[src/rtl/lcg_stim_pkg.sv]
// Shared constants, types and helpers for the LCG stimulus generator.
// The LCG recurrence here must match the simulation stimulus generator bit for bit.
package lcg_stim_pkg;

  localparam logic [31:0] LCG_A = 32'h41C64E6D;
  localparam logic [31:0] LCG_C = 32'h00003039;

  typedef enum logic [1:0] {
    IDLE    = 2'd0,
    FILL    = 2'd1,
    PRESENT = 2'd2,
    DONE    = 2'd3
  } stim_state_e;

  function automatic logic [31:0] lcg_next(input logic [31:0] x);
    return x * LCG_A + LCG_C;
  endfunction

  function automatic int nchunk(input int w);
    return (w + 31) / 32;
  endfunction

endpackage

[src/rtl/lcg_stim_gen_lcg_step.sv]
// Combinational single LCG step (mod 2^32).
// One instance feeds both the fill path and the shadow prefetch path.
module lcg_step
  import lcg_stim_pkg::*;
(
  input  logic [31:0] i_x,
  output logic [31:0] o_x
);

  assign o_x = lcg_next(i_x);

endmodule

[src/rtl/lcg_stim_gen.sv]
// Wide stimulus vector source driven by a 32-bit LCG, one LCG step per 32-bit chunk.
// Optional build macro LCG_STIM_PREFETCH_EN adds a shadow fill during PRESENT.
module lcg_stim_gen
  import lcg_stim_pkg::*;
#(
  parameter int          OUT_W        = 135,
  parameter int          CNT_W        = 16,
  parameter logic [31:0] SEED_DEFAULT = 32'h415C1FB4
) (
  input  logic             clk,
  input  logic             rst_n,
  input  logic             start_i,
  input  logic [31:0]      seed_i,
  input  logic [CNT_W-1:0] num_vec_i,
  output logic [OUT_W-1:0] data_o,
  output logic             vld_o,
  input  logic             rdy_i,
  output logic [CNT_W-1:0] vec_idx_o,
  output logic             busy_o,
  output logic             done_o
);

  localparam int NCH  = nchunk(OUT_W);
  localparam int CH_W = (NCH > 1) ? $clog2(NCH) : 1;
  localparam logic [CH_W-1:0] LAST_CH = CH_W'(NCH - 1);

  stim_state_e      r_state;
  stim_state_e      w_state_next;
  logic [31:0]      r_lcg;
  logic [31:0]      w_lcg_next;
  logic [OUT_W-1:0] r_fill;
  logic [OUT_W-1:0] w_fill_merged;
  logic [OUT_W-1:0] r_data;
  logic [CH_W-1:0]  r_cnt;
  logic [CNT_W-1:0] r_remaining;
  logic [CNT_W-1:0] r_vec_idx;
  logic             r_vld;
  logic             r_done;
  logic             r_full;
  logic             w_hs;
  logic             w_accept;
  logic             w_step;
  logic             w_pf_step;
  logic             w_last_chunk;
  logic             w_last_vec;

  lcg_step u_step (
    .i_x (r_lcg),
    .o_x (w_lcg_next)
  );

  // Fill buffer with the chunk being written this cycle already merged in;
  // the last chunk only keeps the low bits that fit in OUT_W.
  generate
    for (genvar gi = 0; gi < NCH; gi++) begin : g_chunk
      localparam int LO = gi * 32;
      localparam int HI = ((gi + 1) * 32 > OUT_W) ? (OUT_W - 1) : (gi * 32 + 31);
      assign w_fill_merged[HI:LO] = (r_cnt == CH_W'(gi)) ? w_lcg_next[HI-LO:0] : r_fill[HI:LO];
    end
  endgenerate

`ifdef LCG_STIM_PREFETCH_EN
  // Shadow fill runs only while a further vector is still owed to this run.
  assign w_pf_step = (r_state == PRESENT) && !r_full && (r_remaining > CNT_W'(1));
`else
  assign w_pf_step = 1'b0;
`endif

  assign w_hs         = r_vld & rdy_i;
  assign w_step       = (r_state == FILL) || w_pf_step;
  assign w_last_chunk = w_step && (r_cnt == LAST_CH);
  assign w_last_vec   = (r_remaining == CNT_W'(1));

  always_comb begin
    w_state_next = r_state;
    w_accept     = 1'b0;
    case (r_state)
      IDLE, DONE: begin
        if (start_i) begin
          w_accept     = 1'b1;
          w_state_next = (num_vec_i == '0) ? DONE : FILL;
        end
      end
      FILL: begin
        if (w_last_chunk) w_state_next = PRESENT;
      end
      PRESENT: begin
        if (w_hs) begin
          if (w_last_vec) begin
            w_state_next = DONE;
          end else if (!(r_full || w_last_chunk)) begin
            w_state_next = FILL;
          end
        end
      end
      default: w_state_next = IDLE;
    endcase
  end

  always_ff @(posedge clk or negedge rst_n) begin
    if (!rst_n) begin
      r_state     <= IDLE;
      r_lcg       <= SEED_DEFAULT;
      r_fill      <= '0;
      r_data      <= '0;
      r_cnt       <= '0;
      r_remaining <= '0;
      r_vec_idx   <= '0;
      r_vld       <= 1'b0;
      r_done      <= 1'b0;
      r_full      <= 1'b0;
    end else begin
      r_state <= w_state_next;

      if (w_step) begin
        r_lcg  <= w_lcg_next;
        r_fill <= w_fill_merged;
        r_cnt  <= w_last_chunk ? '0 : r_cnt + 1'b1;
      end

      if (w_accept) begin
        r_lcg       <= seed_i;
        r_remaining <= num_vec_i;
        r_vec_idx   <= '0;
        r_cnt       <= '0;
        r_full      <= 1'b0;
        r_vld       <= 1'b0;
        r_done      <= (num_vec_i == '0);
      end

      if ((r_state == FILL) && w_last_chunk) begin
        r_data <= w_fill_merged;
        r_vld  <= 1'b1;
      end

      if (r_state == PRESENT) begin
        if (w_last_chunk && !w_hs) r_full <= 1'b1;
        if (w_hs) begin
          r_remaining <= r_remaining - 1'b1;
          r_vec_idx   <= r_vec_idx + 1'b1;
          r_full      <= 1'b0;
          if (w_last_vec) begin
            r_vld  <= 1'b0;
            r_done <= 1'b1;
          end else if (r_full) begin
            r_data <= r_fill;
          end else if (w_last_chunk) begin
            r_data <= w_fill_merged;
          end else begin
            r_vld <= 1'b0;
          end
        end
      end
    end
  end

  assign data_o    = r_data;
  assign vld_o     = r_vld;
  assign vec_idx_o = r_vec_idx;
  assign busy_o    = (r_state == FILL) || (r_state == PRESENT);
  assign done_o    = r_done;

endmodule

[config.mk]
export PLATFORM = asap7
export DESIGN_NAME = lcg_stim_gen
export DESIGN_NICKNAME = d
export VERILOG_FILES = /design/src/rtl/lcg_stim_pkg.sv /design/src/rtl/lcg_stim_gen_lcg_step.sv /design/src/rtl/lcg_stim_gen.sv
export SDC_FILE = /design/constraint.sdc
export NUM_CORES = 1
export LEC_CHECK = 0
export BUFFER_PORTS_ARGS = -buffer_cell BUFx2_ASAP7_75t_R
export CORE_UTILIZATION = 39
export CORNER = TC
export DETAILED_ROUTE_END_ITERATION = 8
export MAX_ROUTING_LAYER = M5
export PLACE_DENSITY = 0.6
export SETUP_SLACK_MARGIN = 50.0
export SLEW_MARGIN = 30
export SYNTH_ARGS = -nofsm -noshare
export SYNTH_HDL_FRONTEND = slang
export SYNTH_SLANG_ARGS = --single-unit
[constraint.sdc]
# times in ps, capacitances in fF
create_clock -name clk -period 1260 [get_ports clk]
set_clock_uncertainty 10 [all_clocks]
set_input_delay 252 -clock clk [delete_from_list [all_inputs] [get_ports clk]]
set_output_delay 252 -clock clk [all_outputs]
set_load 0.5 [all_outputs]
Word-level counts from Yosys, hierarchy flattened
Index checks and enable logic that the tools add are counted.

operators by class
  equal/unequal tests = 12
  multiply operators = 1
  add/sub/neg operators = 4
  bitwise gates (word level) = 1
  muxes and demuxes = 46
  div/mod/pow operators = 0
  order comparisons = 0
  reduce and logical (&&, ||, !) cells = 12
  shifts and indexed selects = 0

operator list
  kind                                                  number
  2-to-1 mux 135 bit                                    6
  2-to-1 mux 32 bit                                     6
  2-to-1 mux 16 bit                                     6
  adder 32 x 14 -> 32 bit, second input constant        1
  multiplier 32 x 31 -> 32 bit, second input constant   1
  2-to-1 mux 1 bit                                      17
  adder 16 x 1 -> 16 bit, second input constant         1
  equality test 16 x 1 -> 1 bit, second input constant  1
  zero test 16 bit                                      1
  subtractor 16 x 1 -> 16 bit, second input constant    1
  2-to-1 mux 2 bit                                      6
  2-to-1 mux 3 bit                                      3
  2-to-1 mux 7 bit                                      1
  equality test 3 x 2 -> 1 bit, second input constant   2
  inequality test 2 bit, second input constant          3
  one-hot mux 2 bit (3 select lines)                    1
  equality test 2 bit, second input constant            2
  AND reduction 4 bit                                   1
  adder 3 x 1 -> 3 bit, second input constant           1
  equality test 3 x 1 -> 1 bit, second input constant   1
  equality test 3 bit, second input constant            1
  logical AND 1 bit                                     3
  zero test 3 bit                                       1
  inequality test 3 bit, second input constant          1
  7 further kinds                                       8

storage, ports and cells
  memory bits (read-only) = 0
  latch bits = 0
  register bits after elaboration = 342
  output and inout port bits = 154
  memories kept = 0
  RAM bits = 0
  input bits = 52
  logic and storage cells = 86

Longest topological paths before layout
Gate-level depths: netlist of the first run.

  depth in word-level cells = 10
  depth in mapped cells = 27
  depth with buffers taken out = 26

Hierarchy
Synthesis of the first run repeated with hierarchy kept, for this count alone.

unflattened totals
  cells, all modules = 2745
  area total of the unflattened synthesis = 366.395 um^2

modules (own cells, without submodules)
  module        seq. area each (um^2)  cells each  times used  area each (um^2)
  lcg_stim_gen  129.645                1579        1           232.522
  lcg_step      0.000                  1166        1           133.874

Least setup slack after synthesis of the first run
No wires, ideal clock.

  path kind = register to register
  from = reg r_lcg[5]
  to = reg r_lcg[30]
  data required time = 1228.7 ps
  path slack = 222.8 ps
  cell stages (with the launch flop) = 26
  path buffers = 1
  library setup time = 21.3 ps
  clock period less this slack = 1037.2 ps
  data arrival time = 1005.9 ps
  path through = DFFASRHQNx1 -> BUFx2 -> INVx1 -> NAND2x1 -> XNOR2x2 -> NOR2x1 -> NOR2x1 -> FAx1 -> FAx1 -> INVx1 -> FAx1 -> XOR2x2 -> FAx1 -> INVx1 -> FAx1 -> XNOR2x2 -> OR3x1 -> OR3x1 -> OA21x2 -> OA211x2 -> OA21x2 -> OR3x1 -> MAJx2 -> MAJx2 -> XOR2x2 -> AO221x1

on the way
  longest elaborated chain between the ends = 4

RTL lines
  what                          RTL line             text
  start: declaration            lcg_stim_gen.sv:29   logic [31:0] r_lcg;
  start signal: assignment      lcg_stim_gen.sv:116  r_lcg <= w_lcg_next;
  start signal: assignment      lcg_stim_gen.sv:122  r_lcg <= seed_i;
  multiplier 32 x 31 -> 32 bit  lcg_stim_pkg.sv:16   return x * LCG_A + LCG_C;
  adder 32 x 14 -> 32 bit       lcg_stim_pkg.sv:16
  2-to-1 mux 32 bit             lcg_stim_gen.sv:115  if (w_step) begin
  2-to-1 mux 32 bit             lcg_stim_gen.sv:121  if (w_accept) begin

Every way passes these cells. The select of a mux whose other input is x is not followed.
A chain may end at the register's enable or synchronous reset.

Worst setup path in the final report of the first run
  from = reg r_lcg[9]
  to = reg r_lcg[30]

The elaborated chain is that of the path after synthesis.

==> impl_metrics.toml, run 1 <==
[detailed_routing]
wirelength_mm = 8.020
wl_per_cell_microns = 2.500
viasPerCell = 7.113
drt_iter0_markers = 657
firstDrtPassIters = 6
dr_total_vias = 22819
drtAntennaViolNets = 0
drc = 0

[hold_path]
hold_class = "register to register"
hold-path-cell-count = 1
hold_end = "r_fill[130]$_DFFE_PN0P_"
hold_path_startpoint = "r_fill[130]$_DFFE_PN0P_"

[setup_path]
reg2reg_slack_ps = 162
r2r-end = "r_lcg[30]$_DFFE_PN1P_"
path_max_fanout = 14
crit_chain = "INVx1 > AND2x2 > NOR2x1 > FAx1 > FAx1 > INVx1 > FAx1 > XNOR2x2 > FAx1 > INVx1 > FAx1 > INVx1 > FAx1 > XNOR2x2 > OR3x1 > OA21x2 > OA211x2 > OA21x2 > OR3x1 > MAJx2 > MAJx2 > XOR2x2 > AO221x1"
worstRegToRegCells = 23
cp.arrival_ps = 1154
crit_required_ps = 1317
cp-startpoint = "r_lcg[9]$_DFFE_PN1P_"
crit_path_max_incr_delay_ps = 110
critPathLaunchType = "register"
r2r-start = "r_lcg[9]$_DFFE_PN1P_"
crit_buf_inv = 4
crit_family = "adder cells"
worst-setup-path-type = "register to register"
cp_common_cell = "FAx1"
cp-end-kind = "register"
cpMaxStageDelayCell = "DFFASRHQNx1"

[global_routing]
grt_first_pass_wirelength_mm = 12.06
grt_pass1_vias = 20385
overflow = 0
grt_max_degree = 107
gr-usage-all-layers_pct = 12.37

[clocking]
clock_path_buffers = 3
h-tree-depth = 1
cts_tree = "built"
insertion_delay_ps = 93
cts_resized = 0
clk_pin_slew_worst_paths_ps = 17
cts_made_buffers = 21
clock_sinks = 342
postCtsSetupBuffers = 0
ctsRootBufferMaster = "BUFx8"
holdBufCountCts = 0

[logic_synthesis]
ys_warn_count = 1
synth_seq_area_share_pct = 37.76
ys_seq_elements = 342
post_synth.cell_area_avg_sq_um = 0.1396
synth.distinct_cells = 35
syn_inst = 2459
synth_area_sq_um = 343.4

[sta]
clock.fmax_ghz = 0.9110
worst_slew_pin_slew_ps = 205.8
setup_violations = 0
min_period_over_period_pct = 87.12
fin_tns_setup_ps = 0
min_period_ps = 1098
rsz0062_at_grt = "no"
relSlewSlack_pct = 35.69
finalHoldViolCount = 0
drv_slew = 0

[floorplan]
start_util_pct = 39.43
die_height_microns = 31.67
die_x_microns = 31.67
ios = 206
die_area_sq_um = 1003
std_cell_rows = 109
core_sq_um = 870.9

[finish]
nFillCells = 4330
drive_above_1_share_pct = 30.53
n_antenna_cell = 0
syn_to_final_growth_pct = 11.88
nNetsFinal = 3128

[placement]
dp_hpwl_mm = 6.098
portBuffers = 205
gp_congestion = 0.6798

[run_status]
status = "completed"

[run]
drv_cap = 0
[layout by cell type (no fill, tap or decap), types with 2 or more instances in the layout]
master,count
AO32x1,7
AO222x2,5
OA21x2,183
AO22x1,3
AOI22x1,3
AND4x1,12
BUFx16f,22
BUFx2,208
AOI21x1,20
OAI21x1,31
TIEHIx1,342
XOR2x2,85
AO221x1,47
INVx3,3
OR4x1,11
AO21x1,169
AND3x1,77
AND2x2,93
NOR2x1,179
XNOR2x2,178
AOI211x1,2
BUFx6f,11
OA211x2,12
INVx1,392
MAJx2,23
OA22x2,4
DFFASRHQNx1,342
OR3x1,53
INVx4,2
NAND2x1,185
OAI22x1,7
OR2x2,33
BUFx3,21
FAx1,154
BUFx8,7
[state kept, by name, indices dropped and copies added (netlist names)]
register     flops
r_full           1
r_fill         135
r_state          2
done_o           1
vec_idx_o       16
data_o         135
vld_o            1
r_remaining     16
r_lcg           32
r_cnt            3
[worst max path at each step]
stage | cells past startpoint | slack, ps | endpoint
after detailed placement | 22 | 165 | r_lcg[30]$_DFFE_PN1P_
after floorplan | 25 | 223 | r_lcg[30]$_DFFE_PN1P_
after global placement | 27 | 182 | r_lcg[30]$_DFFE_PN1P_
after global routing | 23 | 120 | r_lcg[30]$_DFFE_PN1P_
final | 23 | 162 | r_lcg[30]$_DFFE_PN1P_
after CTS | 27 | 162 | r_lcg[30]$_DFFE_PN1P_
[routing by layer]
layer  up-vias  routed length (microns)  global-route usage (%)
M7           -                        0                       -
M6           0                        0                       -
M5           0                      209                   1.498
M4         180                      845                   2.459
M3        1414                     3888                   19.01
M2       13240                     3077                   23.50
M1        7985                        -                       -
[synthesized netlist by cell type (all sizes together)]
cell	instances	area, sq um
NOR2	179	15.66
AND3	77	6.736
OAI22	7	1.021
AO21	169	14.78
XOR2	85	13.63
XNOR2	178	28.55
AO222	5	0.8748
OA211	12	1.400
AND4	12	1.225
OR5	1	0.1166
TIEHI	1	0.04374
AOI22	3	0.4374
NAND2	185	16.18
AND2	93	8.136
DFFASRHQN	342	129.6
AOI211	2	0.3499
OAI21	31	3.616
MAJ	23	3.018
AOI21	20	2.333
AND5	1	0.1166
OR2	33	2.887
AO221	47	6.853
OA21	183	18.68
INV	393	17.20
AO32	7	0.8165
OA22	4	0.5832
OA31	1	0.2187
AO22	3	0.3937
OR3	53	4.636
OR4	11	1.123
FA	154	31.43
BUF	143	10.50
NAND3	1	0.1604
[metrics by stage]
step                hold slack (ps)  utilization [%]  instance area [sq um]  setup WS [ps]  instances
floorplan                     47.50                -                  358.3          222.8       2800
global placement              49.41            42.85                  373.2          182.1       3160
detailed placement            50.45            42.94                  373.9          165.4       3165
CTS                           49.98            43.88                  382.1          162.2       3201
global route                  51.02            44.11                  384.2          120.1       3208
finish                        49.23            44.11                  384.2          162.3       3208
[final cells by class]
type,count,area (sq um),share of cell area [%]
Multi-Input combinational cell,1580,186.0,48.41
Sequential cell,342,129.6,33.75
Timing Repair Buffer,242,20.21,5.260
Inverter,393,17.20,4.479
Tie cell,342,14.96,3.894
Tap cell,273,7.961,2.072
Clock buffer,29,7.319,1.905
Clock inverter,7,0.8894,0.2315
[worst reg2reg max path, delay by kind of cell (launching register included)]
family	cells	stage delay, ps
adders and majority gates	8	443
AOI/OAI and AO/OA	4	115
buffers and inverters	4	120
xor gates and xnor gates	3	144
DFF	1	110
and+or+nand+nor	4	131
[logic make-up (layout without fill, tap and decap cells)]
group / Yosys count / after routing / share of synthesized area (%)
AOI/OAI and AO/OA: 494 / 494 / 15.25
xor gates and xnor gates: 263 / 263 / 12.28
adders and majority gates: 177 / 177 / 10.03
buffers and inverters: 536 / 671 / 8.068
DFF: 342 / 342 / 37.76
other: 1 / 342 / 0.01274
and+or+nand+nor: 646 / 646 / 16.59
Power of run 1 is left out: the tool's default activity adds up to more than one toggle a clock period on the data nets, which glitch-free logic cannot reach.
==> run 2, diff against run 1 <==
--- a/config.mk
+++ b/config.mk
@@ -9,6 +9,7 @@
 export CORE_UTILIZATION = 39
 export CORNER = TC
 export DETAILED_ROUTE_END_ITERATION = 8
+export HOLD_SLACK_MARGIN = 5.0
 export MAX_ROUTING_LAYER = M5
 export PLACE_DENSITY = 0.6
 export SETUP_SLACK_MARGIN = 50.0
==> constraint.sdc (replaced) <==
# times in ps, capacitances in fF
create_clock -name clk -period 1270 [get_ports clk]
set_clock_uncertainty 10 [all_clocks]
set_input_delay 254 -clock clk [delete_from_list [all_inputs] [get_ports clk]]
set_output_delay 254 -clock clk [all_outputs]
set_load 0.5 [all_outputs]
==> run 2 against run 1 <==
Cell count hardly changed. Cell area is 0.41% higher. Hold slack worse by 7.1 ps. First-iteration DRC count is 4.3% higher. Critical path depth is 2 higher. Die area stayed put. Fmax hardly changed. Global-route usage is 0.053 points higher. Via count is 0.16% lower. Worst setup slack better by 10 ps.
==> impl_metrics.toml, run 2 (synthesized netlist as in run 1, its figures left out) <==
[sta]
fin_ws_ps = 172.4
finalHoldViolCount = 0
relSlewSlack_pct = 36.40
min_period_ps = 1098
setup_violations = 0
clock.fmax_ghz = 0.9111
rsz0062_at_grt = "no"
drv_slew = 0
min_period_over_period_pct = 86.42
hold_slack_ps = 42.13
fin_tns_setup_ps = 0
worst_slew_pin_slew_ps = 203.5

[global_routing]
gr-usage-all-layers_pct = 12.43
grt_pass1_vias = 20679
grt_first_pass_wirelength_mm = 12.14
overflow = 0
grt_max_degree = 107

[detailed_routing]
drc = 0
wirelength_mm = 8.046
wl_per_cell_microns = 2.509
drt_iter0_markers = 685
firstDrtPassIters = 6
drtAntennaViolNets = 0
dr_total_vias = 22782
viasPerCell = 7.104

[clocking]
h-tree-depth = 1
clock_sinks = 342
ctsRootBufferMaster = "BUFx8"
holdBufCountCts = 0
cts_made_buffers = 20
insertion_delay_ps = 95
clock_path_buffers = 3
postCtsSetupBuffers = 0
cts_tree = "built"
clk_pin_slew_worst_paths_ps = 18
cts_resized = 0

[floorplan]
core_sq_um = 870.9
die_height_microns = 31.67
start_util_pct = 39.43
std_cell_rows = 109
die_x_microns = 31.67
ios = 206
die_area_sq_um = 1003

[setup_path]
worst-setup-path-type = "register to register"
cp-startpoint = "r_lcg[5]$_DFFE_PN1P_"
r2r-end = "r_lcg[30]$_DFFE_PN1P_"
cp.arrival_ps = 1157
r2r-start = "r_lcg[5]$_DFFE_PN1P_"
worstRegToRegCells = 25
reg2reg_slack_ps = 172
critPathLaunchType = "register"
path_max_fanout = 21
cp-end-kind = "register"
crit_required_ps = 1329

[hold_path]
hold_class = "register to register"
hold_path_startpoint = "r_fill[130]$_DFFE_PN0P_"
hold-path-cell-count = 1
hold_end = "data_o[130]$_DFF_PN0_"

[run_status]
status = "completed"

[placement]
dp_hpwl_mm = 6.217
place_ws_ps = 176.0
gp_congestion = 0.7115
portBuffers = 205

[finish]
final_cell_mix = "INVx1 (392), DFFASRHQNx1 (342), TIEHIx1 (342)"
layout_commonest_cell = "INVx1"
n_antenna_cell = 0
syn_to_final_growth_pct = 12.34
nNetsFinal = 3128
drive_above_1_share_pct = 30.50
post-route-util_pct = 44.29

[run]
drv_cap = 0
## run 2: routing by layer
metal	GRT usage (%)	wire length, microns	part of all wire (%)
M2	23.47	3114	39
M3	19.34	3932	49
M4	2.054	752	9.3
M5	1.753	246	3.1
M6	-	0	0
M7	-	0	0
## run 2: worst max-delay path, stage by stage, from the launching register on
cell	delay (ps)
DFFASRHQNx1	56
BUFx3	44
INVx1	43
NAND2x1	26
XNOR2x2	53
NOR2x1	16
NOR2x1	23
FAx1	69
FAx1	58
INVx1	22
FAx1	70
XOR2x2	49
FAx1	40
INVx1	19
FAx1	103
XNOR2x2	54
OR3x1	33
OR3x1	28
OA21x2	30
OA211x2	33
OA21x2	24
OR3x1	35
MAJx2	31
MAJx2	29
XOR2x2	39
AO221x1	27
## run 2: layout make-up
type | instances | area, sq um
well taps | 273 | 7.961
multi-input cells | 1580 | 186.0
inverters | 393 | 17.20
flip-flops and latches | 342 | 129.6
tie cells | 342 | 14.96
clock buffers | 31 | 8.004
clock inverters | 3 | 0.7436
repair buffers | 243 | 21.23
fillers | 4387 | 485.2
## run 2: stage by stage
stage | instances | area, sq um
3_3_place_gp | 3158 | 373.1
5_1_grt | 3207 | 385.7
2_1_floorplan | 2800 | 358.3
4_1_cts | 3203 | 384.2
3_5_place_dp | 3169 | 375.5
6_report | 3207 | 385.7
## run 2: how the worst max path moves through the flow
stage,endpoint,cells past startpoint
6_report,r_lcg[30]$_DFFE_PN1P_,25
3_3_place_gp,r_lcg[30]$_DFFE_PN1P_,25
3_5_place_dp,r_lcg[30]$_DFFE_PN1P_,25
5_1_grt,r_lcg[30]$_DFFE_PN1P_,25
2_1_floorplan,r_lcg[30]$_DFFE_PN1P_,25
4_1_cts,r_lcg[30]$_DFFE_PN1P_,25
Power of run 2 is left out for the same reason.
==> run 3, diff against run 2 <==
--- a/config.mk
+++ b/config.mk
@@ -16,4 +16,6 @@
 export SLEW_MARGIN = 30
 export SYNTH_ARGS = -nofsm -noshare
 export SYNTH_HDL_FRONTEND = slang
+export SYNTH_HIERARCHICAL = 1
+export SYNTH_MINIMUM_KEEP_SIZE = 0
 export SYNTH_SLANG_ARGS = --single-unit
==> run 3 against run 2 <==
Hold slack improved by 4.0 ps. Synthesized cell count rose by 12%. Largest cell class unchanged. Global-route usage fell by 0.18 points. Synthesized area rose by 6.7%. Register-to-register slack improved by 26 ps. Worst setup slack improved by 26 ps. Critical path depth fell by 5. Count of clock-buffer cells in the layout fell by 3. Flip-flop and latch count did not move. Sequential share of layout area fell by 1.6 points.
==> impl_metrics.toml, run 3 <==
[sta]
min_period_over_period_pct = 84.40
rsz0062_at_grt = "no"
finalHoldViolCount = 0
worst_slew_pin_slew_ps = 204.9
setup_violations = 0
drv_slew = 0
relSlewSlack_pct = 35.96
clock.fmax_ghz = 0.9329
min_period_ps = 1072
fin_tns_setup_ps = 0
hold_slack_ps = 46.10

[logic_synthesis]
syn_inst = 2745
yosysMostFrequentCell = "INVx1"
synthFlopType = "DFFASRHQNx1"
synth_seq_area_share_pct = 35.38
synth.distinct_cells = 57
synth_top_area_share_pct = 35.38
ys_seq_elements = 342
async_flop_share_pct = 100.0
yosys.area.top_type = "DFFASRHQNx1"
synth_area_sq_um = 366.4
synth_common_cells = "INVx1 (583), DFFASRHQNx1 (342), AO21x1 (280)"
ys_warn_count = 33
synthTopCellsByArea = "DFFASRHQNx1 (35%), FAx1 (8.5%), XNOR2x2 (7.1%)"
post_synth.cell_area_avg_sq_um = 0.1335

[setup_path]
worstRegToRegCells = 20
reg2reg_slack_ps = 198
r2r-start = "r_lcg[8]$_DFFE_PN1P_"
crit_chain = "INVx1 > INVx1 > FAx1 > FAx1 > XOR2x2 > XNOR2x2 > XNOR2x2 > FAx1 > FAx1 > INVx1 > FAx1 > FAx1 > XOR2x2 > OR5x1 > OR3x1 > AND3x1 > OA21x2 > XNOR2x1 > AO32x1 > AO21x1"
crit_family = "adder cells"
crit_required_ps = 1339
worst-setup-path-type = "register to register"
cpMaxStageDelayCell = "FAx1"
cp.arrival_ps = 1141
cp_common_cell = "FAx1"
crit_buf_inv = 3
critPathLaunchType = "register"
crit_path_max_incr_delay_ps = 106
cp-end-kind = "register"
path_max_fanout = 19
r2r-end = "r_lcg[31]$_DFFE_PN0P_"

[floorplan]
start_util_pct = 39.22
die_area_sq_um = 1066
std_cell_rows = 113
ios = 206
die_x_microns = 32.65
core_sq_um = 934.2
die_height_microns = 32.65

[detailed_routing]
drtAntennaViolNets = 0
drt_iter0_markers = 674
wl_per_cell_microns = 2.433
viasPerCell = 7.160
m3_length_mm = 4.114
wirelength_mm = 8.514
route.top_layer_used = "M5"
dr_total_vias = 25053
drt-m2-wl_mm = 3.405
m4WireLength_microns = 810
firstDrtPassIters = 4
drc = 0

[hold_path]
hold-path-cell-count = 1
hold_end = "r_remaining[9]$_DFF_PN0_"
hold_path_startpoint = "r_remaining[9]$_DFF_PN0_"
hold_class = "register to register"

[finish]
layout_commonest_cell = "INVx1"
final_cell_mix = "INVx1 (583), DFFASRHQNx1 (342), TIEHIx1 (342)"
nNetsFinal = 3408
syn_to_final_growth_pct = 10.51
drive_above_1_share_pct = 33.77
n_antenna_cell = 0
final_cells = 3499

[clocking]
clock_sinks = 342
cts_tree = "built"
cts_resized = 0
holdBufCountCts = 0
cts_made_buffers = 20
clock_path_buffers = 3
insertion_delay_ps = 95
ctsRootBufferMaster = "BUFx8"
clk_pin_slew_worst_paths_ps = 17
h-tree-depth = 1
postCtsSetupBuffers = 0

[global_routing]
overflow = 0
grt_pass1_vias = 22009
grt_max_degree = 123
gr-usage-all-layers_pct = 12.25
grt_first_pass_wirelength_mm = 12.88

[placement]
portBuffers = 205
dp_hpwl_mm = 6.346
gp_congestion = 0.6657
place_inst = 3452

[run_status]
status = "completed"

[run]
drv_cap = 0
[run 3: cell count changes after synthesis, moves of 21 or more]
cell / before / now
AND2x2: 93 / 153
AO21x1: 169 / 280
AO21x2: 0 / 103
AO221x1: 47 / 6
AO32x1: 7 / 43
BUFx2: 142 / 102
INVx1: 392 / 583
NAND2x1: 185 / 47
NOR2x1: 179 / 130
OA211x2: 12 / 139
OA21x2: 183 / 56
OR3x1: 53 / 32
[run 3: cells by family (layout without fill, tap and decap cells)]
group	after synthesis	count (layout)	synth area share (%)
and+or+nand+nor	512	512	12.67
DFF	342	342	35.38
adders and majority gates	189	189	9.813
buffers and inverters	745	875	10.96
xor gates and xnor gates	267	267	11.74
AOI/OAI and AO/OA	689	689	19.42
other	1	342	0.01194
[run 3: worst max path at each step]
stage / start / to / slack, ps / depth (start not counted)
2_1_floorplan: r_lcg[2]$_DFFE_PN1P_ / r_lcg[31]$_DFFE_PN0P_ / 334 / 24
3_3_place_gp: r_lcg[8]$_DFFE_PN1P_ / r_lcg[31]$_DFFE_PN0P_ / 219 / 20
5_1_grt: r_lcg[8]$_DFFE_PN1P_ / r_lcg[31]$_DFFE_PN0P_ / 150 / 20
3_5_place_dp: r_lcg[8]$_DFFE_PN1P_ / r_lcg[31]$_DFFE_PN0P_ / 207 / 20
4_1_cts: r_lcg[8]$_DFFE_PN1P_ / r_lcg[31]$_DFFE_PN0P_ / 198 / 20
6_report: r_lcg[8]$_DFFE_PN1P_ / r_lcg[31]$_DFFE_PN0P_ / 198 / 20
[run 3: routing by layer]
metal / global-route usage (%) / vias to the layer above
M3: 18.77 / 1407
M4: 1.606 / 161
M5: 1.336 / 0
M6: - / 0
M7: - / -
M1: - / 8955
M2: 24.22 / 14530
[run 3: area by class of cell]
| class | count | area (sq um) |
|---|---|---|
| inverters | 591 | 26.08 |
| multi-input cells | 1657 | 196.6 |
| repair buffers | 249 | 20.98 |
| flip-flops and latches | 342 | 129.6 |
| fillers | 4866 | 529.3 |
| well taps | 283 | 8.252 |
| clock buffers | 28 | 7.480 |
| tie cells | 342 | 14.96 |
| clock inverters | 7 | 0.9185 |
[run 3: per-stage QoR]
stage	instance area, sq um	worst slack [ps]	utilization (%)
finish	404.9	198.1	43.34
global route	404.9	149.7	43.34
CTS	402.2	197.9	43.06
detailed placement	393.9	206.6	42.16
global placement	393.4	218.5	42.11
floorplan	381.3	333.9	-
Power of run 3 is left out for the same reason.
